<file path="src/rtl/execute_stage_mdu.sv">
// execute_stage_mdu
// Execute stage with an iterative multiply/divide unit and a registered EX/MEM
// output. Single-cycle ALU ops load EX/MEM at the next edge. mul (and divu
// when EXEC_MDU_DIV_EN is defined) run one bit per cycle. While they run,
// stall_out holds the front end and EX/MEM receives bubbles.
// Build option: define EXEC_MDU_DIV_EN to include the restoring divider.
// Without it, funct 011010 decodes as an unknown op.
module execute_stage_mdu #(
    parameter int XLEN = 32,
    parameter int REGW = 5,
    parameter int CNTW = 6
) (
    input  logic            clk,
    input  logic            rst_n,
    input  logic            in_valid,
    input  logic            flush,
    input  logic [1:0]      wb_ctl,
    input  logic [2:0]      m_ctl,
    input  logic            regdst,
    input  logic            alusrc,
    input  logic [1:0]      aluop,
    input  logic [XLEN-1:0] npcout,
    input  logic [XLEN-1:0] rdata1,
    input  logic [XLEN-1:0] rdata2,
    input  logic [XLEN-1:0] s_extendout,
    input  logic [REGW-1:0] instrout_2016,
    input  logic [REGW-1:0] instrout_1511,
    input  logic [5:0]      funct,
    output logic            stall_out,
    output logic            ex_valid,
    output logic [1:0]      wb_ctlout,
    output logic            branch,
    output logic            memread,
    output logic            memwrite,
    output logic [XLEN-1:0] EX_MEM_NPC,
    output logic [XLEN-1:0] alu_result,
    output logic [XLEN-1:0] rdata2out,
    output logic            zero,
    output logic [REGW-1:0] five_bit_muxout
);

    typedef enum logic [2:0] {
        OP_ADD, OP_SUB, OP_AND, OP_OR, OP_SLT, OP_MUL, OP_DIV, OP_ZERO
    } alu_op_t;

    typedef enum logic [1:0] {S_IDLE, S_BUSY, S_DONE} state_t;

    alu_op_t         alu_op;
    logic            is_mdu_op;
    logic [XLEN-1:0] operand_b;
    logic [REGW-1:0] dest_reg;
    logic [XLEN-1:0] br_target;
    logic [XLEN-1:0] sc_result;

    state_t          state_q, state_d;
    logic            accept;
    logic            last_iter;

    // MDU working registers: acc = product / remainder,
    // opa = multiplicand / dividend-then-quotient, opb = multiplier / divisor
    logic [CNTW-1:0] cnt_q;
    logic [XLEN-1:0] acc_q, acc_d;
    logic [XLEN-1:0] opa_q, opa_d;
    logic [XLEN-1:0] opb_q, opb_d;
    logic [XLEN-1:0] mdu_result;
    logic [1:0]      cap_wb_q;
    logic [2:0]      cap_m_q;
    logic [REGW-1:0] cap_dst_q;
    logic [XLEN-1:0] cap_npc_q;
    logic [XLEN-1:0] cap_rd2_q;
`ifdef EXEC_MDU_DIV_EN
    logic            is_div_q;
    logic [XLEN:0]   rem_shift;
    logic            div_ge;
    logic [XLEN-1:0] div_diff;
`endif

    // EX/MEM next-state
    logic            exm_valid_d, exm_valid_q;
    logic [1:0]      exm_wb_d, exm_wb_q;
    logic [2:0]      exm_m_d, exm_m_q;
    logic [XLEN-1:0] exm_npc_d, exm_npc_q;
    logic [XLEN-1:0] exm_res_d, exm_res_q;
    logic [XLEN-1:0] exm_rd2_d, exm_rd2_q;
    logic            exm_zero_d, exm_zero_q;
    logic [REGW-1:0] exm_dst_d, exm_dst_q;

    assign operand_b = alusrc ? s_extendout : rdata2;
    assign dest_reg  = regdst ? instrout_1511 : instrout_2016;
    assign br_target = npcout + s_extendout;
    assign is_mdu_op = (alu_op == OP_MUL) || (alu_op == OP_DIV);
    assign last_iter = (cnt_q == CNTW'(XLEN - 1));

    // ALU control decode from aluop/funct
    always_comb begin
        alu_op = OP_ADD;
        case (aluop)
            2'b00:   alu_op = OP_ADD;
            2'b01:   alu_op = OP_SUB;
            2'b11:   alu_op = OP_ADD;
            default: begin
                case (funct)
                    6'b100000: alu_op = OP_ADD;
                    6'b100010: alu_op = OP_SUB;
                    6'b100100: alu_op = OP_AND;
                    6'b100101: alu_op = OP_OR;
                    6'b101010: alu_op = OP_SLT;
                    6'b011000: alu_op = OP_MUL;
`ifdef EXEC_MDU_DIV_EN
                    6'b011010: alu_op = OP_DIV;
`endif
                    default:   alu_op = OP_ZERO;
                endcase
            end
        endcase
    end

    // Single-cycle ALU result; MDU ops never use this path
    always_comb begin
        sc_result = '0;
        case (alu_op)
            OP_ADD:  sc_result = rdata1 + operand_b;
            OP_SUB:  sc_result = rdata1 - operand_b;
            OP_AND:  sc_result = rdata1 & operand_b;
            OP_OR:   sc_result = rdata1 | operand_b;
            OP_SLT:  sc_result = {{(XLEN-1){1'b0}}, ($signed(rdata1) < $signed(operand_b))};
            default: sc_result = '0;
        endcase
    end

    // FSM state register
    always_ff @(posedge clk or negedge rst_n) begin
        if (!rst_n) state_q <= S_IDLE;
        else        state_q <= state_d;
    end

    // FSM next-state; flush returns to IDLE from any state
    always_comb begin
        state_d = state_q;
        case (state_q)
            S_IDLE:  if (accept) state_d = S_BUSY;
            S_BUSY:  if (last_iter) state_d = S_DONE;
            S_DONE:  state_d = S_IDLE;
            default: state_d = S_IDLE;
        endcase
        if (flush) state_d = S_IDLE;
    end

    // FSM outputs: accept a new MDU op, and hold the front end
    always_comb begin
        accept    = (state_q == S_IDLE) && in_valid && is_mdu_op && !flush;
        stall_out = accept || (state_q == S_BUSY);
    end

    // One MDU iteration: shift-add multiply, or restoring divide step
    always_comb begin
        acc_d = acc_q + (opb_q[0] ? opa_q : '0);
        opa_d = opa_q << 1;
        opb_d = opb_q >> 1;
`ifdef EXEC_MDU_DIV_EN
        rem_shift = {acc_q, opa_q[XLEN-1]};
        div_ge    = (rem_shift >= {1'b0, opb_q});
        div_diff  = rem_shift[XLEN-1:0] - opb_q;
        if (is_div_q) begin
            acc_d = div_ge ? div_diff : rem_shift[XLEN-1:0];
            opa_d = {opa_q[XLEN-2:0], div_ge};
            opb_d = opb_q;
        end
`endif
    end

`ifdef EXEC_MDU_DIV_EN
    assign mdu_result = is_div_q ? opa_q : acc_q;
`else
    assign mdu_result = acc_q;
`endif

    // MDU operand capture on accept, then one iteration per BUSY cycle
    always_ff @(posedge clk or negedge rst_n) begin
        if (!rst_n) begin
            cnt_q     <= '0;
            acc_q     <= '0;
            opa_q     <= '0;
            opb_q     <= '0;
            cap_wb_q  <= '0;
            cap_m_q   <= '0;
            cap_dst_q <= '0;
            cap_npc_q <= '0;
            cap_rd2_q <= '0;
`ifdef EXEC_MDU_DIV_EN
            is_div_q  <= 1'b0;
`endif
        end else if (accept) begin
            cnt_q     <= '0;
            acc_q     <= '0;
            opa_q     <= rdata1;
            opb_q     <= operand_b;
            cap_wb_q  <= wb_ctl;
            cap_m_q   <= m_ctl;
            cap_dst_q <= dest_reg;
            cap_npc_q <= br_target;
            cap_rd2_q <= rdata2;
`ifdef EXEC_MDU_DIV_EN
            is_div_q  <= (alu_op == OP_DIV);
`endif
        end else if (state_q == S_BUSY) begin
            cnt_q <= cnt_q + CNTW'(1);
            acc_q <= acc_d;
            opa_q <= opa_d;
            opb_q <= opb_d;
        end
    end

    // EX/MEM load select: flush > MDU completion > stall bubble > new op > bubble
    always_comb begin
        exm_valid_d = 1'b0;
        exm_wb_d    = '0;
        exm_m_d     = '0;
        exm_npc_d   = '0;
        exm_res_d   = '0;
        exm_rd2_d   = '0;
        exm_zero_d  = 1'b0;
        exm_dst_d   = '0;
        if (flush) begin
            exm_valid_d = 1'b0;
        end else if (state_q == S_DONE) begin
            exm_valid_d = 1'b1;
            exm_wb_d    = cap_wb_q;
            exm_m_d     = cap_m_q;
            exm_npc_d   = cap_npc_q;
            exm_res_d   = mdu_result;
            exm_rd2_d   = cap_rd2_q;
            exm_zero_d  = (mdu_result == '0);
            exm_dst_d   = cap_dst_q;
        end else if (stall_out) begin
            exm_valid_d = 1'b0;
        end else if (in_valid) begin
            exm_valid_d = 1'b1;
            exm_wb_d    = wb_ctl;
            exm_m_d     = m_ctl;
            exm_npc_d   = br_target;
            exm_res_d   = sc_result;
            exm_rd2_d   = rdata2;
            exm_zero_d  = (sc_result == '0);
            exm_dst_d   = dest_reg;
        end
    end

    // EX/MEM pipeline register
    always_ff @(posedge clk or negedge rst_n) begin
        if (!rst_n) begin
            exm_valid_q <= 1'b0;
            exm_wb_q    <= '0;
            exm_m_q     <= '0;
            exm_npc_q   <= '0;
            exm_res_q   <= '0;
            exm_rd2_q   <= '0;
            exm_zero_q  <= 1'b0;
            exm_dst_q   <= '0;
        end else begin
            exm_valid_q <= exm_valid_d;
            exm_wb_q    <= exm_wb_d;
            exm_m_q     <= exm_m_d;
            exm_npc_q   <= exm_npc_d;
            exm_res_q   <= exm_res_d;
            exm_rd2_q   <= exm_rd2_d;
            exm_zero_q  <= exm_zero_d;
            exm_dst_q   <= exm_dst_d;
        end
    end

    assign ex_valid        = exm_valid_q;
    assign wb_ctlout       = exm_wb_q;
    assign branch          = exm_m_q[2];
    assign memread         = exm_m_q[1];
    assign memwrite        = exm_m_q[0];
    assign EX_MEM_NPC      = exm_npc_q;
    assign alu_result      = exm_res_q;
    assign rdata2out       = exm_rd2_q;
    assign zero            = exm_zero_q;
    assign five_bit_muxout = exm_dst_q;

endmodule

</file>
<file path="config.mk">
export PLATFORM = asap7
export DESIGN_NAME = execute_stage_mdu
export DESIGN_NICKNAME = d
export VERILOG_FILES = /design/src/rtl/execute_stage_mdu.sv
export SDC_FILE = /design/constraint.sdc
export NUM_CORES = 1
export LEC_CHECK = 0
export BUFFER_PORTS_ARGS = -buffer_cell BUFx2_ASAP7_75t_R
export CAP_MARGIN = 10
export CELL_PAD_IN_SITES_DETAIL_PLACEMENT = 1
export CELL_PAD_IN_SITES_GLOBAL_PLACEMENT = 2
export CORE_MARGIN = 2
export CORE_UTILIZATION = 40
export CORNER = BC
export CTS_CLUSTER_DIAMETER = 10
export CTS_CLUSTER_SIZE = 25
export DETAILED_ROUTE_END_ITERATION = 12
export PLACE_DENSITY = 0.89
export SYNTH_ARGS = -nofsm -noshare
export SYNTH_HDL_FRONTEND = slang
export SYNTH_SLANG_ARGS = --single-unit
</file>
<file path="constraint.sdc">
# times in ps, capacitances in fF
create_clock -name clk -period 730 [get_ports clk]
set_input_delay 109.5 -clock clk [delete_from_list [all_inputs] [get_ports clk]]
set_output_delay 109.5 -clock clk [all_outputs]
set_load 0.5 [all_outputs]
</file>
<file path="asap7_excerpts/config.mk">
# Excerpt of asap7/config.mk
# A value set with ?= is a default, which the design's own settings replace.
export DONT_USE_CELLS          = *x1p*_ASAP7* *xp*_ASAP7*
export DONT_USE_CELLS          += SDF* ICG*
export IO_PLACER_H             ?= M4
export IO_PLACER_V             ?= M5
export MIN_ROUTING_LAYER       ?= M2
export MIN_CLK_ROUTING_LAYER   ?= M4
export MAX_ROUTING_LAYER       ?= M7
</file>
<file path="asap7_excerpts/tech.lef">
# Excerpt of asap7/lef/asap7_tech_1x_201209.lef
LAYER M1
  TYPE ROUTING ;
  DIRECTION VERTICAL ;
  PITCH 0.036 ;
  WIDTH 0.018 ;
END M1
LAYER M2
  TYPE ROUTING ;
  DIRECTION HORIZONTAL ;
  WIDTH 0.018 ;
  PITCH 0.045 0.036 ;
END M2
LAYER M3
  TYPE ROUTING ;
  DIRECTION VERTICAL ;
  PITCH 0.036 ;
  WIDTH 0.018 ;
END M3
LAYER M4
  TYPE ROUTING ;
  DIRECTION HORIZONTAL ;
  PITCH 0.048 ;
  WIDTH 0.024 ;
END M4
LAYER M5
  TYPE ROUTING ;
  DIRECTION VERTICAL ;
  PITCH 0.048 ;
  WIDTH 0.024 ;
END M5
LAYER M6
  TYPE ROUTING ;
  DIRECTION HORIZONTAL ;
  PITCH 0.064 ;
  WIDTH 0.032 ;
END M6
LAYER M7
  TYPE ROUTING ;
  DIRECTION VERTICAL ;
  PITCH 0.064 ;
  WIDTH 0.032 ;
  TYPE ROUTING ;
  DIRECTION VERTICAL ;
END M7
# Excerpt of asap7/lef/asap7sc7p5t_28_R_1x_220121a.lef
SITE asap7sc7p5t
  CLASS CORE ;
  SIZE 0.054 BY 0.270 ;
END asap7sc7p5t
</file>
<file path="asap7_excerpts/setRC.tcl">
# Excerpt of asap7/setRC.tcl
# kohm/um and fF/um, for estimates until the routed wires are extracted.
set_layer_rc -layer M2 -resistance 4.62311E-02 -capacitance 1.84542E-01
set_layer_rc -layer M3 -resistance 3.63251E-02 -capacitance 1.53955E-01
set_layer_rc -layer M4 -resistance 2.03083E-02 -capacitance 1.89434E-01
set_layer_rc -layer M5 -resistance 1.93005E-02 -capacitance 1.71593E-01
set_layer_rc -layer M6 -resistance 1.18619E-02 -capacitance 1.76146E-01
set_layer_rc -layer M7 -resistance 1.25311E-02 -capacitance 1.47030E-01
set_wire_rc -signal -resistance 3.23151E-02 -capacitance 1.73323E-01
set_wire_rc -clock -resistance 5.13971E-02 -capacitance 1.44549E-01
</file>
<file path="asap7_excerpts/cells.lib">
/* Excerpt of the cell library that the flow read, with its values unchanged. Cells: for some kinds
   of gate, the type with the most total area after synthesis of run 1. Some cells of the worst
   setup path after synthesis of run 1 are included. Delay tables are given for some arcs of that
   path, cut to the rows and columns near its slews and loads. Where several tables fit an arc's
   edges, the slowest sets its delay; tables that set no delay on this path are left out. Further
   tables are examples, with their first few index points only. Units and nominal conditions, the
   same in each file, are given once. Other cells, attributes and tables are omitted. */
/* asap7/lib/NLDM/asap7sc7p5t_AO_RVT_FF_nldm_211120.lib.gz */
library (asap7sc7p5t_AO_RVT_FF_nldm_211120) {
  delay_model : table_lookup;
  capacitive_load_unit (1,ff);
  leakage_power_unit : "1pW";
  time_unit : "1ps";
  voltage_unit : "1V";
  input_threshold_pct_fall : 50;
  input_threshold_pct_rise : 50;
  nom_temperature : 0;
  nom_voltage : 0.77;
  output_threshold_pct_fall : 50;
  output_threshold_pct_rise : 50;
  slew_lower_threshold_pct_fall : 10;
  slew_lower_threshold_pct_rise : 10;
  slew_upper_threshold_pct_fall : 90;
  slew_upper_threshold_pct_rise : 90;
  operating_conditions (PVT_0P77V_0C) {
    process : 1;
    temperature : 0;
    voltage : 0.77;
  }
  lu_table_template (delay_template_7x7_x1) {
    variable_1 : input_net_transition;
    variable_2 : total_output_net_capacitance;
  }
  cell (AO21x1_ASAP7_75t_R) {
    area : 0.08748;
    leakage_power () {
      value : 82.0151;
    }
    pin (Y) {
      direction : output;
      function : "(A1 * A2) + (B)";
      timing () {
        related_pin : "A1";
        timing_sense : positive_unate;
        timing_type : combinational;
        cell_rise (delay_template_7x7_x1) {
          index_1 ("5, 10, 20");
          index_2 ("0.72, 1.44, 2.88, 5.76");
          values ( \
            "12.3055, 14.5756, 18.6417, 26.3407", \
            "13.1817, 15.4555, 19.5162, 27.1924", \
            "14.6324, 16.9478, 21.0517, 28.7675" \
          );
        }
      }
    }
    pin (A1) {
      direction : input;
      capacitance : 0.620008;
    }
    pin (A2) {
      direction : input;
      capacitance : 0.634173;
    }
    pin (B) {
      direction : input;
      capacitance : 0.634463;
    }
  }
}
/* asap7/lib/NLDM/asap7sc7p5t_INVBUF_RVT_FF_nldm_220122.lib.gz */
library (asap7sc7p5t_INVBUF_RVT_FF_nldm_211120) {
  lu_table_template (delay_template_7x7_x1) {
    variable_1 : input_net_transition;
    variable_2 : total_output_net_capacitance;
  }
  cell (BUFx6f_ASAP7_75t_R) {
    area : 0.1458;
    pin (Y) {
      direction : output;
      function : "A";
      timing () {
        related_pin : "A";
        timing_sense : positive_unate;
        timing_type : combinational;
        cell_fall (delay_template_7x7_x1) {
          index_1 ("5, 10");
          index_2 ("5.76, 11.52, 23.04");
          values ( \
            "13.293, 16.0337, 20.8956", \
            "14.9841, 17.745, 22.5971" \
          );
        }
      }
    }
    pin (A) {
      direction : input;
      capacitance : 1.33316;
    }
  }
}
/* asap7/lib/NLDM/asap7sc7p5t_OA_RVT_FF_nldm_211120.lib.gz */
library (asap7sc7p5t_OA_RVT_FF_nldm_211120) {
  lu_table_template (delay_template_7x7_x1) {
    variable_1 : input_net_transition;
    variable_2 : total_output_net_capacitance;
  }
  cell (OA21x2_ASAP7_75t_R) {
    area : 0.10206;
    pin (Y) {
      direction : output;
      function : "(A1 * B) + (A2 * B)";
      timing () {
        related_pin : "A1";
        timing_sense : positive_unate;
        timing_type : combinational;
        cell_fall (delay_template_7x7_x1) {
          index_1 ("10, 20, 40");
          index_2 ("1.44, 2.88, 5.76");
          values ( \
            "18.0556, 20.5361, 24.6566", \
            "20.2547, 22.7275, 26.8179", \
            "23.7309, 26.284, 30.5035" \
          );
        }
      }
    }
    pin (A1) {
      direction : input;
      capacitance : 0.618357;
    }
    pin (A2) {
      direction : input;
      capacitance : 0.64849;
    }
    pin (B) {
      direction : input;
      capacitance : 0.636321;
    }
  }
}
/* asap7/lib/NLDM/asap7sc7p5t_SIMPLE_RVT_FF_nldm_211120.lib.gz */
library (asap7sc7p5t_SIMPLE_RVT_FF_nldm_250407) {
  lu_table_template (delay_template_7x7) {
    variable_1 : input_net_transition;
    variable_2 : total_output_net_capacitance;
  }
  cell (AND2x2_ASAP7_75t_R) {
    area : 0.08748;
    cell_leakage_power : 91.3895;
    leakage_power () {
      value : 91.3895;
    }
    pin (Y) {
      direction : output;
      function : "(A * B)";
    }
    pin (A) {
      direction : input;
      capacitance : 0.565527;
    }
    pin (B) {
      direction : input;
      capacitance : 0.577011;
    }
  }
  cell (AND4x1_ASAP7_75t_R) {
    area : 0.10206;
    pin (Y) {
      direction : output;
      function : "(A * B * C * D)";
      timing () {
        related_pin : "C";
        timing_sense : positive_unate;
        timing_type : combinational;
        cell_rise (delay_template_7x7) {
          index_1 ("5, 10, 20, 40");
          index_2 ("0.72, 1.44");
          values ( \
            "21.228, 24.1138", \
            "21.9798, 24.868", \
            "23.4164, 26.2972", \
            "25.615, 28.5882" \
          );
        }
      }
    }
    pin (A) {
      direction : input;
      capacitance : 0.65759;
    }
    pin (B) {
      direction : input;
      capacitance : 0.613859;
    }
    pin (C) {
      direction : input;
      capacitance : 0.612111;
    }
    pin (D) {
      direction : input;
      capacitance : 0.630056;
    }
  }
  cell (FAx1_ASAP7_75t_R) {
    area : 0.20412;
    pin (CON) {
      direction : output;
      function : "(!A * !B) + (!A * !CI) + (!B * !CI)";
      timing () {
        related_pin : "CI";
        timing_sense : negative_unate;
        timing_type : combinational;
        when : "(A * !B)";
        cell_fall (delay_template_7x7) {
          index_1 ("10, 20");
          index_2 ("0.72, 1.44, 2.88");
          values ( \
            "12.4386, 15.5025, 21.48", \
            "15.3452, 18.5059, 24.4997" \
          );
        }
      }
    }
    pin (SN) {
      direction : output;
      function : "(A * B * !CI) + (A * !B * CI) + (!A * B * CI) + (!A * !B * !CI)";
    }
    pin (A) {
      direction : input;
      capacitance : 2.04328;
    }
    pin (B) {
      direction : input;
      capacitance : 2.24198;
    }
    pin (CI) {
      direction : input;
      capacitance : 1.65129;
    }
  }
  cell (OR5x1_ASAP7_75t_R) {
    area : 0.11664;
    pin (Y) {
      direction : output;
      function : "(A) + (B) + (C) + (D) + (E)";
      timing () {
        related_pin : "E";
        timing_sense : positive_unate;
        timing_type : combinational;
        cell_fall (delay_template_7x7) {
          index_1 ("5, 10, 20");
          index_2 ("0.72, 1.44, 2.88");
          values ( \
            "31.5083, 34.6834, 39.835", \
            "32.3439, 35.5111, 40.6736", \
            "33.7983, 36.968, 42.1233" \
          );
        }
      }
    }
    pin (A) {
      direction : input;
      capacitance : 0.56734;
    }
    pin (B) {
      direction : input;
      capacitance : 0.522478;
    }
    pin (C) {
      direction : input;
      capacitance : 0.520474;
    }
    pin (D) {
      direction : input;
      capacitance : 0.52088;
    }
    pin (E) {
      direction : input;
      capacitance : 0.561649;
    }
  }
  cell (XNOR2x2_ASAP7_75t_R) {
    area : 0.16038;
    pin (Y) {
      direction : output;
      function : "(A * B) + (!A * !B)";
      timing () {
        related_pin : "B";
        timing_sense : non_unate;
        timing_type : combinational;
        cell_rise (delay_template_7x7) {
          index_1 ("5, 10, 20, 40");
          index_2 ("1.44, 2.88, 5.76");
          values ( \
            "20.2804, 22.5535, 26.6155", \
            "21.748, 24.0141, 28.081", \
            "24.3823, 26.647, 30.717", \
            "27.984, 30.251, 34.3231" \
          );
        }
      }
    }
    pin (A) {
      direction : input;
      capacitance : 1.08224;
    }
    pin (B) {
      direction : input;
      capacitance : 1.01434;
    }
  }
}
/* asap7/lib/NLDM/asap7sc7p5t_SEQ_RVT_FF_nldm_220123.lib */
library (asap7sc7p5t_SEQ_RVT_FF_nldm_220123) {
  power_lut_template (passive_power_template_7x1) {
    variable_1 : input_transition_time;
  }
  cell (DFFASRHQNx1_ASAP7_75t_R) {
    area : 0.37908;
    leakage_power () {
      value : 190.671;
    }
    pin (QN) {
      direction : output;
      function : "IQN";
    }
    pin (CLK) {
      direction : input;
      capacitance : 0.503152;
      internal_power () {
        when : "(!D * !RESETN * !SETN * !QN)";
        rise_power (passive_power_template_7x1) {
          index_1 ("5, 10, 20");
          values ( \
            "0.3345, 0.32966, 0.324972" \
          );
        }
      }
    }
    pin (D) {
      direction : input;
      capacitance : 0.623429;
    }
    pin (RESETN) {
      direction : input;
      capacitance : 0.802909;
    }
    pin (SETN) {
      direction : input;
      capacitance : 1.16446;
    }
    ff (IQN,IQNN) {
      clear : "!SETN";
      clocked_on : "CLK";
      next_state : "!D";
      preset : "!RESETN";
    }
  }
}
</file>
---- Yosys cells after proc, flatten, opt, wreduce, memory -nomap -nowiden ----
Cells that the tools add are included.
cells by class
  add/subtract/negate cells ............... 5
  magnitude comparators ................... 1
  equal/unequal tests ..................... 19
  mux-type cells .......................... 50
  bitwise logic cells ..................... 2
  reduce and logical (&&, ||, !) cells .... 14
operator list
  kind                   number
  $mux W32               20
  $pmux W32 S5           1
  $add A32 B32 Y32       3
  $logic_not A32 Y1      2
  $and A32 B32 Y32       1
  $lt A32 B32 Y1         1
  $or A32 B32 Y32        1
  $sub A32 B32 Y32       1
  $eq A6 B6 Y1 const B   5
  $mux W5                5
  $pmux W3 S6            1
  $mux W2                7
  $eq A6 B5 Y1 const B   2
  $mux W3                4
  $mux W6                2
  $eq A3 B3 Y1 const B   3
  $mux W1                8
  $add A6 B1 Y6 const B  1
  $eq A3 B2 Y1 const B   2
  $ne A3 B3 Y1 const B   2
  $pmux W3 S2            1
  $eq A2 B1 Y1 const B   2
  $eq A2 B2 Y1 const B   2
  $logic_not A2 Y1       2
  other kinds (9)        12
word-level totals
  register bits after elaboration ......... 286
  input port bits ......................... 157
  output and inout bits ................... 109
  word-level logic and storage cells ...... 109

---- Depth between registers and ports, before layout ----
Gate-level depths: netlist of run 1.
  depth after elaboration ................. 11
  depth in mapped cells ................... 21

---- Worst setup path before layout of run 1 ----
No wires, ideal clock.
  kind .................................... input-to-reg
  start point ............................. input alusrc
  end point ............................... register exm_zero_q (netlist: zero)
  setup time .............................. 14.9 ps
  data arrival time ....................... 541.9 ps
  setup slack ............................. 173.2 ps
  stages .................................. 20
  cells stage by stage .................... BUFx6f BUFx12f AND2x4 AO21x2 XNOR2x2 AND4x1 AOI221x1 OA211x2 AO21x1 NAND2x1 AO21x1 FAx1 AND4x1 OR5x1 OR4x1 OR4x1 OR5x1 OR5x1 OA21x2 NOR2x2
between the ends
  longest elaborated chain between the ends .. 8
ends and longest elaborated chain
  item                                      line  source
  start: declaration                        20    input logic alusrc,
  $mux W32 (*)                              88    assign operand_b = alusrc ? s_extendout : rdata2;
  $sub A32 B32 Y32 (tied with other cells)  123   OP_SUB: sc_result = rdata1 - operand_b;
  $pmux W32 S5 (*)                          121   case (alu_op)
  $logic_not A32 Y1 (*)                     244   exm_zero_d = (sc_result == '0);
  $mux W1 (*)                               237   end else if (in_valid) begin
  $mux W1 (*)                               235   end else if (stall_out) begin
  $mux W1 (*)                               226   end else if (state_q == S_DONE) begin
  $mux W1 (*)                               224   if (flush) begin
  named net exm_zero_d                      85    logic exm_zero_d, exm_zero_q;
  end signal: assignment                    267   exm_zero_q <= exm_zero_d;
  end: declaration                          85
The timed path passes the listed nets; every way through them passes the cells marked *.
A chain may end at the register's enable or synchronous reset.

---- Worst setup path after layout of run 1 ----
Ends and elaborated chain as after synthesis.

---- Use of the excerpt's cells after synthesis of run 1 ----
cells by type
  cell type         number  area of all instances (µm²)
  DFFASRHQNx1       286     108.417
  AO21x1            268     23.445
  AND2x2            235     20.558
  XNOR2x2           126     20.208
  OA21x2            82      8.369
  AND4x1            42      4.287
  FAx1              5       1.021
  OR5x1             6       0.700
  BUFx6f            2       0.292
  other types (43)  1665    166.999
  all cells         2717    354.294

---- Cell delays on the worst setup path before layout of run 1 ----
No wires, ideal clock.
launch
  kind .................................... input-to-reg
  arrival at the input port ............... 109.5 ps
arcs
  cell type  timing arc  transitions  slew at the input (ps)  fanout  load (fF)  arc delay (ps)
  BUFx6f     A->Y        fall->fall   0.0                     7       9.21       13.2
  BUFx12f    A->Y        fall->fall   11.2                    10      11.88      16.1
  AND2x4     B->Y        fall->fall   9.6                     2       1.54       13.9
  AO21x2     B->Y        fall->fall   5.5                     6       4.40       23.0
  XNOR2x2    B->Y        fall->rise   15.2                    4       3.35       26.1
  AND4x1     C->Y        rise->rise   14.6                    1       0.93       23.5
  AOI221x1   B2->Y       rise->fall   11.7                    8       6.59       35.2
  OA211x2    A1->Y       fall->fall   69.6                    5       3.79       38.7
  AO21x1     A2->Y       fall->fall   17.1                    2       2.23       21.0
  NAND2x1    B->Y        fall->rise   14.4                    1       0.62       8.5
  AO21x1     A1->Y       rise->rise   12.0                    1       1.65       16.3
  FAx1       CI->CON     rise->fall   13.0                    1       0.66       13.1
  AND4x1     A->Y        fall->fall   18.9                    2       1.21       15.6
  OR5x1      E->Y        fall->fall   8.7                     1       0.61       31.7
  OR4x1      C->Y        fall->fall   10.7                    1       0.63       25.7
  OR4x1      D->Y        fall->fall   9.4                     1       0.52       25.4
  OR5x1      C->Y        fall->fall   8.9                     1       0.52       29.6
  OR5x1      C->Y        fall->fall   10.2                    1       0.62       30.3
  OA21x2     A1->Y       fall->fall   10.8                    1       2.22       19.6
  NOR2x2     B->Y        fall->rise   10.0                    1       0.62       6.3
at the end point
  data arrival time ....................... 541.9 ps
  data required time ...................... 715.1 ps
  setup slack ............................. 173.2 ps

==> out/summary.txt, run 1 <==
outcome: complete, no violations
RSZ-0062 raised after global routing: false
Final Hold Vio Count: 0
number of synthesis warnings: 1
ys flop type: DFFASRHQNx1
Starting DRT DRC Count: 774
routability cong.: 0.6340
critical path type: primary input to register
M2 WL: 3855 µm
vias in the first global route: 26366
Synth Register Bits: 286
Synth cell types: 52
Adder-Cell Fraction of Synth Area: 0.04325
ant diodes: 0
CP Launch Type: primary input
CTS resizes: 0
wire per inst: 3.344 µm
sequential power share: 0.307
post-synthesis simple-gate area fraction: 0.2019
post-route DRC violation count: 0
Vias/cell: 8.499
Worst-path clk slew: 13 ps
min cycle time layout: 595.4 ps
XOR/XNOR share of the synthesized area: 0.08193
setup violators final: 0
num ports: 266
Core ar.: 874.1 µm²
H-tree depth: 1
Sink Count: 286
Cell Pwr Density: 5344 nW/µm²
multi-input logic area: 218.2 µm²
TritonCTS clock tree: built
# fillers: 5640
first-pass GRT wire length: 16430 µm
depth of the most critical reg-to-reg path: 11
Pins Over Slew Limit: 0
M4 wire length: 1523 µm
via count: 29091
PortBufs: 265
insertion delay to the later sink of the worst-skew pair: 79 ps
asr flop ratio synth: 1.000
Total Routing Usage GR: 0.1146
HP Class: register to register
CP Data Arrival Time: 651 ps
max frequency: 1680 MHz
WL final: 11450 µm
cell internal pwr: 1.293 mW
Compound-Gate Fraction of Synth Area: 0.2884
die width: 33.76 µm
WHS Path Cells: 1
Die Y: 33.76 µm
VDD IR max: 2.563 mV
layout cell share with drive strength beyond 1: 0.3597
M3 routed WL: 5545 µm
fin area: 395.0 µm²
Starting Density: 0.4053
CTS Buffer Depth: 3
Worst Setup End Kind: register
area delta synth->final: 11.49%
placement-stage cell area: 382.1 µm²
Die ar.: 1140 µm²
Clock Skew: 9.658 ps
final worst-path setup slack: 134.6 ps
drt pass-1 iters: 4
net count reported at finish: 3293
CTS root buf: BUFx8
Row Count: 109
largest net degree at the start of global routing: 102
sw frac: 0.3873
grt total ovfl: 0
NetSw: 0.8176 mW
Fin Hold WS: 38.96 ps
Leak: 222.6 nW
hpwl dp: 8720 µm
Detail Route Antenna Nets: 0
largest family of logic cells by synthesized area: compound AO/OA/AOI/OAI gates
Num CTS Buffers: 25
syn_area_per_cell: 0.1304 µm²
cts hold-fix bufs: 0
max cap viols: 0
Max Fanout on Critical Path: 25
Post-CTS Setup Repair Bufs: 0
setup tns final: 0 ps
Mapped Cells: 2717
worst path required time: 786 ps
slew margin rel.: 0.09285
Post-Syn Area: 354.3 µm²
Place WS: 66.05 ps
FF+latch area: 108.4 µm²
Layout Utilization: 0.4519
Worst-Margin Slew: 290.3 ps
clock share of power: 0.306
final worst-path cycle share: 0.8156
sequential area share after synthesis: 0.3060
combinational share of power: 0.387
worst max-delay path, cell delays in order:
cell and delay (ps):
BUFx2 31, INVx3 45, AO21x1 44, XNOR2x2 32, AND4x1 24, AOI221x1 41, OA211x2 43, AO21x1 23
NAND2x1 10, AO21x1 18, FAx1 15, AND4x1 18, OR5x1 32, OR4x1 31, OR4x1 27, OR5x1 31
OR5x1 32, OA21x2 20, NOR2x2 7
power by group through the flow:
stage                     Clock, mW  Sequential [mW]  Combinational [mW]
after floorplan                   0            0.636               0.685
after global placement            0            0.655               0.796
after detailed placement          0            0.658               0.806
after CTS                     0.653            0.648               0.809
after global routing          0.674            0.653               0.844
final                         0.646            0.649               0.816
kinds of logic after synthesis:
kind of cell / after synthesis
XOR/XNOR: 181
buffers and inverters: 486
AO/OA/AOI/OAI: 864
other: 1
AND/OR/NAND/NOR: 785
flip-flops: 286
adder cells (fa/ha/maj): 114
sequential cells by signal, summed over array words and instances (netlist names), 3 cells and up:
name / flops
cap_npc_q: 32
exm_m_q: 3
acc_q: 32
opb_q: 32
cap_rd2_q: 32
rdata2out: 32
five_bit_muxout: 5
EX_MEM_NPC: 32
cap_m_q: 3
cnt_q: 6
cap_dst_q: 5
alu_result: 32
opa_q: 32
final cells by class:
cell class	instances	share of cell area
multi-input combinational	1944	0.5525
sequential	286	0.2745
timing repair buffer	290	0.05537
inverter	298	0.03311
tie	286	0.03167
tap	273	0.02015
clock buffer	27	0.01997
clock inverter	19	0.01273
through the flow:
step,power [mW],std cells
3_5_place_dp,1.463,3377
4_1_cts,2.110,3423
3_3_place_gp,1.451,3377
6_report,2.111,3423
5_1_grt,2.171,3423
2_1_floorplan,1.321,3002
routing by layer:
| metal | vias to the layer above | track usage | part of all wire |
|---|---|---|---|
| M1 | 10074 | - | - |
| M2 | 16484 | 0.2486 | 0.34 |
| M3 | 2207 | 0.2363 | 0.48 |
| M4 | 324 | 0.04266 | 0.13 |
| M5 | 2 | 0.03067 | 0.046 |
| M6 | 0 | 0 | 0.000087 |
| M7 | - | 0 | 0 |
cell usage after synthesis (15+ instances only):
cell         count  area [µm²]
MAJx2          109       14.30
AND4x1          42       4.287
OA22x2          26       3.791
AO221x1         44       6.415
AO22x1          18       2.362
XOR2x2          55       8.821
AO31x2          15       3.499
AOI22x1         36       5.249
OR4x1           27       2.756
OR2x2           56       4.899
AOI21x1         69       8.048
OAI21x1         62       7.232
BUFx2          171       12.47
OR3x1           46       4.024
AND3x1          84       7.348
AND2x2         235       20.56
OAI22x1         38       5.540
DFFASRHQNx1    286       108.4
OA21x2          82       8.369
NOR2x1         169       14.78
NAND2x1         88       7.698
XNOR2x2        126       20.21
INVx1          296       12.95
OA211x2         49       5.715
AO32x1          98       11.43
AO21x1         268       23.44
AOI211x1        19       3.324
worst paths after layout:
path                                     from             end  slack (ps)
min in group asynchronous               rst_n       acc_q[18]          41
max in group asynchronous               rst_n  EX_MEM_NPC[14]         512
worst max-delay path                   alusrc            zero         135
worst min register to register  cap_npc_q[27]  EX_MEM_NPC[27]          39
worst min-delay path            cap_npc_q[27]  EX_MEM_NPC[27]          39
worst max register to register     state_q[1]            zero         222
placed cells by master, fill, tap and decap left out, drive strengths merged, types with 8 or more instances in the layout:
master     count
AND2         238
AND3          85
AND4          42
AND5          11
AO21         272
AO211         10
AO22          18
AO221         44
AO222          8
AO31          15
AO32          98
AOI21         69
AOI211        19
AOI22         36
AOI221        10
BUF          317
CKINVDC       12
DFFASRHQN    286
INV          305
MAJ          109
NAND2         92
NAND3         10
NOR2         170
OA21          82
OA211         49
OA22          26
OAI21         62
OAI22         38
OR2           56
OR3           46
OR4           27
TIEHI        286
XNOR2        126
XOR2          55
(Power assumes the default switching activity.)
==> run 2, diff against run 1 <==
--- a/config.mk
+++ b/config.mk
@@ -10,12 +10,12 @@
 export CELL_PAD_IN_SITES_DETAIL_PLACEMENT = 1
 export CELL_PAD_IN_SITES_GLOBAL_PLACEMENT = 2
 export CORE_MARGIN = 2
-export CORE_UTILIZATION = 40
+export CORE_UTILIZATION = 36
 export CORNER = BC
 export CTS_CLUSTER_DIAMETER = 10
 export CTS_CLUSTER_SIZE = 25
 export DETAILED_ROUTE_END_ITERATION = 12
-export PLACE_DENSITY = 0.89
+export PLACE_DENSITY = 0.85
 export SYNTH_ARGS = -nofsm -noshare
 export SYNTH_HDL_FRONTEND = slang
 export SYNTH_SLANG_ARGS = --single-unit
==> constraint.sdc (replaced) <==
# times in ps, capacitances in fF
create_clock -name clk -period 520 [get_ports clk]
set_input_delay 78 -clock clk [delete_from_list [all_inputs] [get_ports clk]]
set_output_delay 78 -clock clk [all_outputs]
set_load 0.5 [all_outputs]
==> out/summary.txt, run 2 (synthesis results as in run 1) <==
routability cong.: 0.6285 (-0.87%)
CP Launch Type: primary input
max cap viols: 0 (unchanged)
via count: 29811 (+2.5%)
worst path required time: 576 ps (-210 ps)
Worst-Margin Slew: 229.1 ps (-61.14 ps)
first-pass GRT wire length: 16850 µm (+2.6%)
Design Power: 2.990 mW (+42%)
Detail Route Antenna Nets: 0 (unchanged)
Num CTS Buffers: 23 (-8.0%)
min cycle time layout: 482.7 ps
H-tree depth: 1 (unchanged)
M2 WL: 4186 µm (+8.6%)
Post-CTS Setup Repair Bufs: 0 (unchanged)
Worst Setup End Kind: register
wire per inst: 3.261 µm (-2.5%)
drt pass-1 iters: 4 (unchanged)
RSZ-0062 raised after global routing: false
HP Class: primary input to async pin
setup tns final: 0 ps (unchanged)
max frequency: 2072 MHz
layout cell share with drive strength beyond 1: 0.3936 (+0.03388)
num ports: 266 (unchanged)
net count reported at finish: 3471 (+5.4%)
area delta synth->final: 16.06%
Starting Density: 0.3649 (-0.04039)
hpwl dp: 9126 µm (+4.7%)
depth of the most critical reg-to-reg path: 17 (+6)
CTS Buffer Depth: 3 (unchanged)
Vias/cell: 8.249 (-2.9%)
final worst-path cycle share: 0.9282
Non-Filler Instances: 3614 (+5.6%)
Sink Count: 286 (unchanged)
vias in the first global route: 26573 (+0.79%)
CTS resizes: 0 (unchanged)
grt total ovfl: 0 (unchanged)
commonest non-fill, non-tap cell in the layout: INVx1
WL final: 11790 µm (+3.0%)
Top delay family on crit path: simple AND/OR/NAND/NOR gates
Crit-path slowest cell: OR5x1
WP buf/inv: 2 (unchanged)
CTS root buf: BUFx8
die width: 35.37 µm (+4.8%)
Clock Skew: 9.557 ps (-0.1006 ps)
largest net degree at the start of global routing: 85 (-17%)
Row Count: 115 (+5.5%)
Crit path depth: 19 (unchanged)
M3 routed WL: 5700 µm (+2.8%)
Worst-path clk slew: 13 ps (about the same)
VDD IR max: 3.234 mV (+26%)
post-route DRC violation count: 0 (unchanged)
most frequent cells in the layout: 296 x INVx1, 286 x DFFASRHQNx1, 286 x TIEHIx1, 268 x AO21x1, 264 x BUFx2
Max Fanout on Critical Path: 16 (-36%)
Leak: 235.6 nW (+5.8%)
setup violators final: 0 (unchanged)
ant diodes: 0 (unchanged)
PortBufs: 265 (unchanged)
Critical Path, Cell by Cell: BUFx2, BUFx3, OA21x2, XNOR2x2, OR4x1, OR3x1, OA211x2, AO21x1, NAND2x1, AO21x1, FAx1, AND4x1, OR5x1, OR4x1, OR4x1, OR5x1, OR5x1, OA21x2, NOR2x2
TritonCTS clock tree: built
Layout Utilization: 0.4235 (-0.02836)
CP Data Arrival Time: 539 ps (-113 ps)
insertion delay to the later sink of the worst-skew pair: 79 ps (about the same)
Total Routing Usage GR: 0.1077 (-0.006970)
Starting DRT DRC Count: 848 (+9.6%)
Placed Cells: 3572 (+5.8%)
slew margin rel.: 0.2839 (+0.1911)
Die ar.: 1251 µm² (+9.8%)
Die Y: 35.37 µm (+4.8%)
Final Hold Vio Count: 0 (unchanged)
Cell Pwr Density: 7271 nW/µm² (+36%)
slowest cell delay on critical path: 33 ps (-11 ps)
outcome: complete, no violations
placement-stage cell area: 398.9 µm² (+4.4%)
M4 wire length: 1485 µm (-2.5%)
Core ar.: 970.8 µm² (+11%)
Pins Over Slew Limit: 0 (unchanged)
fin area: 411.2 µm² (+4.1%)
cts hold-fix bufs: 0 (unchanged)
critical path type: primary input to register
run 2: cell types whose count changed in the layout (fill, tap and decap cells not counted), moves of 2 or more:
cell / previous run / this run
BUFx3: 20 / 190
CKINVDCx5p33: 3 / 1
CKINVDCx10: 0 / 2
CKINVDCx8: 4 / 2
BUFx16f: 22 / 20
CKINVDCx6p67: 2 / 4
BUFx6f: 6 / 16
run 2: metal layers:
metal,GRT usage,up-vias
M1,-,10428
M2,0.2425,17000
M3,0.2226,2101
M4,0.03572,280
M5,0.02247,2
M6,0,0
M7,0,-
run 2: path summary, 6_finish.rpt:
path | end | startpoint | slack (ps)
setup / recovery | zero | alusrc | 37
hold / removal | acc_q[22] | rst_n | 9
setup reg to reg | acc_q[27] | acc_q[0] | 62
hold reg to reg | EX_MEM_NPC[27] | cap_npc_q[27] | 34
max in group asynchronous | EX_MEM_NPC[16] | rst_n | 372
min in group clk | wb_ctlout[1] | wb_ctl[1] | 16
run 2: area by class of cell:
type / instances / area (µm²)
Sequential cell: 286 / 108.4
Timing Repair Buffer: 470 / 38.20
Inverter: 298 / 13.08
Multi-Input combinational cell: 1944 / 218.2
Tap cell: 288 / 8.398
Clock buffer: 23 / 6.940
Clock inverter: 19 / 5.395
Fill cell: 6239 / 559.6
Tie cell: 286 / 12.51
run 2: through the flow:
stage / hold WS (ps) / setup slack [ps]
2_1_floorplan: 36.82 / -5.304
3_3_place_gp: 37.24 / -26.34
3_5_place_dp: 37.95 / -30.64
4_1_cts: 8.671 / 47.24
5_1_grt: 6.829 / 34.89
6_report: 8.893 / 37.35
run 2: power breakdown:
part | internal [mW] | switching, mW
logic | 0.596 | 0.617
registers | 0.794 | 0.117
clock network | 0.429 | 0.436
total | 1.82 | 1.17
run 2: worst reg2reg max path, stage delays in order, from the launching register on:
cell and delay, ps:
DFFASRHQNx1 54, OR2x2 24, MAJx2 22, NOR2x1 15
FAx1 37, AO221x1 30, OAI21x1 9, AO32x1 27
OA21x2 19, OAI21x1 15, OA21x2 19, AOI211x1 10
AO22x1 38, AO221x1 38, AO21x1 31, XNOR2x2 26
AO21x1 14, OA21x2 16
==> run 3, diff against run 2 <==
--- a/config.mk
+++ b/config.mk
@@ -8,14 +8,14 @@
 export BUFFER_PORTS_ARGS = -buffer_cell BUFx2_ASAP7_75t_R
 export CAP_MARGIN = 10
 export CELL_PAD_IN_SITES_DETAIL_PLACEMENT = 1
-export CELL_PAD_IN_SITES_GLOBAL_PLACEMENT = 2
+export CELL_PAD_IN_SITES_GLOBAL_PLACEMENT = 1
 export CORE_MARGIN = 2
-export CORE_UTILIZATION = 36
+export CORE_UTILIZATION = 40
 export CORNER = BC
 export CTS_CLUSTER_DIAMETER = 10
 export CTS_CLUSTER_SIZE = 25
 export DETAILED_ROUTE_END_ITERATION = 12
-export PLACE_DENSITY = 0.85
+export PLACE_DENSITY = 0.77
 export SYNTH_ARGS = -nofsm -noshare
 export SYNTH_HDL_FRONTEND = slang
 export SYNTH_SLANG_ARGS = --single-unit
==> constraint.sdc (replaced) <==
# times in ps, capacitances in fF
create_clock -name clk -period 600 [get_ports clk]
set_input_delay 90 -clock clk [delete_from_list [all_inputs] [get_ports clk]]
set_output_delay 90 -clock clk [all_outputs]
set_load 0.5 [all_outputs]
==> out/summary.txt, run 3 (synthesis results as in run 1) <==
cts hold-fix bufs: 0 (unchanged)
die width: 33.76 µm (-4.6%)
max frequency: 1896 MHz
Final Hold Vio Count: 0 (unchanged)
Die ar.: 1140 µm² (-8.9%)
R2R Path Start: opb_q[0]
slew margin rel.: 0.1935 (-0.09044)
largest net degree at the start of global routing: 101 (+19%)
Total Routing Usage GR: 0.1121 (+0.004453)
ant diodes: 0 (unchanged)
Clock Skew: 7.262 ps (-2.295 ps)
multi-input logic area: 218.2 µm² (unchanged)
via count: 29000 (-2.7%)
commonest non-fill, non-tap cell in the layout: INVx1
Starting Density: 0.4053 (+0.04039)
CTS Buffer Depth: 3 (unchanged)
Placed Cells: 3415 (-4.4%)
net count reported at finish: 3326 (-4.2%)
Max Fanout on Critical Path: 29 (+13)
insertion delay to the later sink of the worst-skew pair: 72 ps (-7 ps)
outcome: complete, no violations
Non-Filler Instances: 3449 (-4.6%)
grt total ovfl: 0 (unchanged)
CTS resizes: 0 (unchanged)
wire per inst: 3.239 µm (-0.70%)
PortBufs: 265 (unchanged)
worst path required time: 653 ps (+77 ps)
critical path type: primary input to register
Detail Route Antenna Nets: 0 (unchanged)
drt pass-1 iters: 4 (unchanged)
Die Y: 33.76 µm (-4.6%)
Num CTS Buffers: 20 (-13%)
first-pass GRT wire length: 16150 µm (-4.2%)
Design Power: 2.444 mW (-18%)
RSZ-0062 raised after global routing: false
vias in the first global route: 26320 (-0.95%)
routability cong.: 0.6462 (+2.8%)
CP Launch Type: primary input
CTS root buf: BUFx8
area delta synth->final: 11.49%
Sink Count: 286 (unchanged)
H-tree depth: 1 (unchanged)
final worst-path cycle share: 0.8791
Core ar.: 874.1 µm² (-10%)
Worst-path clk slew: 13 ps (about the same)
WL final: 11170 µm (-5.2%)
hpwl dp: 8690 µm (-4.8%)
Cell Pwr Density: 6186 nW/µm² (-15%)
layout cell share with drive strength beyond 1: 0.3649 (-0.02864)
CP Data Arrival Time: 580 ps (+41 ps)
min cycle time layout: 527.5 ps
Row Count: 109 (-5.2%)
Post-CTS Setup Repair Bufs: 0 (unchanged)
VDD IR max: 2.485 mV (-23%)
Worst setup startpoint: alusrc
post-route DRC violation count: 0 (unchanged)
Starting DRT DRC Count: 842 (-0.71%)
TritonCTS clock tree: built
Worst-Margin Slew: 258.1 ps (+28.94 ps)
# fillers: 5682 (-8.9%)
setup tns final: 0 ps (unchanged)
final worst-path setup slack: 72.54 ps (+35.19 ps)
max cap viols: 0 (unchanged)
num ports: 266 (unchanged)
Leak: 223.3 nW (-5.2%)
most frequent cells in the layout: 296 x INVx1, 286 x DFFASRHQNx1, 286 x TIEHIx1, 268 x AO21x1, 264 x BUFx2
HP Class: primary input to async pin
FF+latch area: 108.4 µm² (unchanged)
Worst Setup End Kind: register
setup violators final: 0 (unchanged)
Place WS: 10.57 ps (+41.21 ps)
Pins Over Slew Limit: 0 (unchanged)
Vias/cell: 8.408 (+1.9%)
==> run 3: cell type report <==
class                   count  area share
clock inverters            13    0.007751
repair buffers            328     0.06437
multi-input cells        1944      0.5525
well taps                 273     0.02015
tie cells                 286     0.03167
flip-flops and latches    286      0.2745
clock buffers              21     0.01595
inverters                 298     0.03311
==> run 3: final timing paths <==
path	end	slack, ps	cells past startpoint
min in group clk	cap_rd2_q[11]	31	2
max in group asynchronous	exm_m_q[1]	436	2
max	zero	73	21
min reg2reg	EX_MEM_NPC[29]	39	1
max reg2reg	acc_q[31]	144	14
min	acc_q[27]	29	1
==> run 3: metrics by stage <==
step	utilization	hold WS, ps	cell area [µm²]
global route	0.4519	26.32	395.0
global placement	0.4412	38.26	385.6
floorplan	-	36.82	366.8
detailed placement	0.4412	39.21	385.6
CTS	0.4519	25.13	395.0
finish	0.4519	28.59	395.0
==> run 3: per-layer routing <==
layer / routed length, µm / GRT usage
M7: 0 / 0
M6: 0 / 0
M5: 360 / 0.02228
M4: 1529 / 0.04249
M3: 5428 / 0.2314
M2: 3851 / 0.2491
==> run 3: critical path: stages <==
cell and delay, ps:
BUFx2 18, BUFx6f 20, BUFx6f 23, NAND2x1 20, OAI21x1 14, XNOR2x2 32, AND4x1 34, NOR2x1 20
OR4x1 29, AO21x1 21, NAND2x1 11, AO21x1 17, FAx1 21, AND4x1 20, OR5x1 32, OR4x1 27
OR4x1 30, OR5x1 32, OR5x1 31, OA21x2 20, NOR2x2 6
==> run 3: power breakdown <==
group          switching (mW)  internal [mW]
sequential              0.103          0.688
combinational           0.522          0.478
clock                   0.327          0.325
total                   0.952           1.49
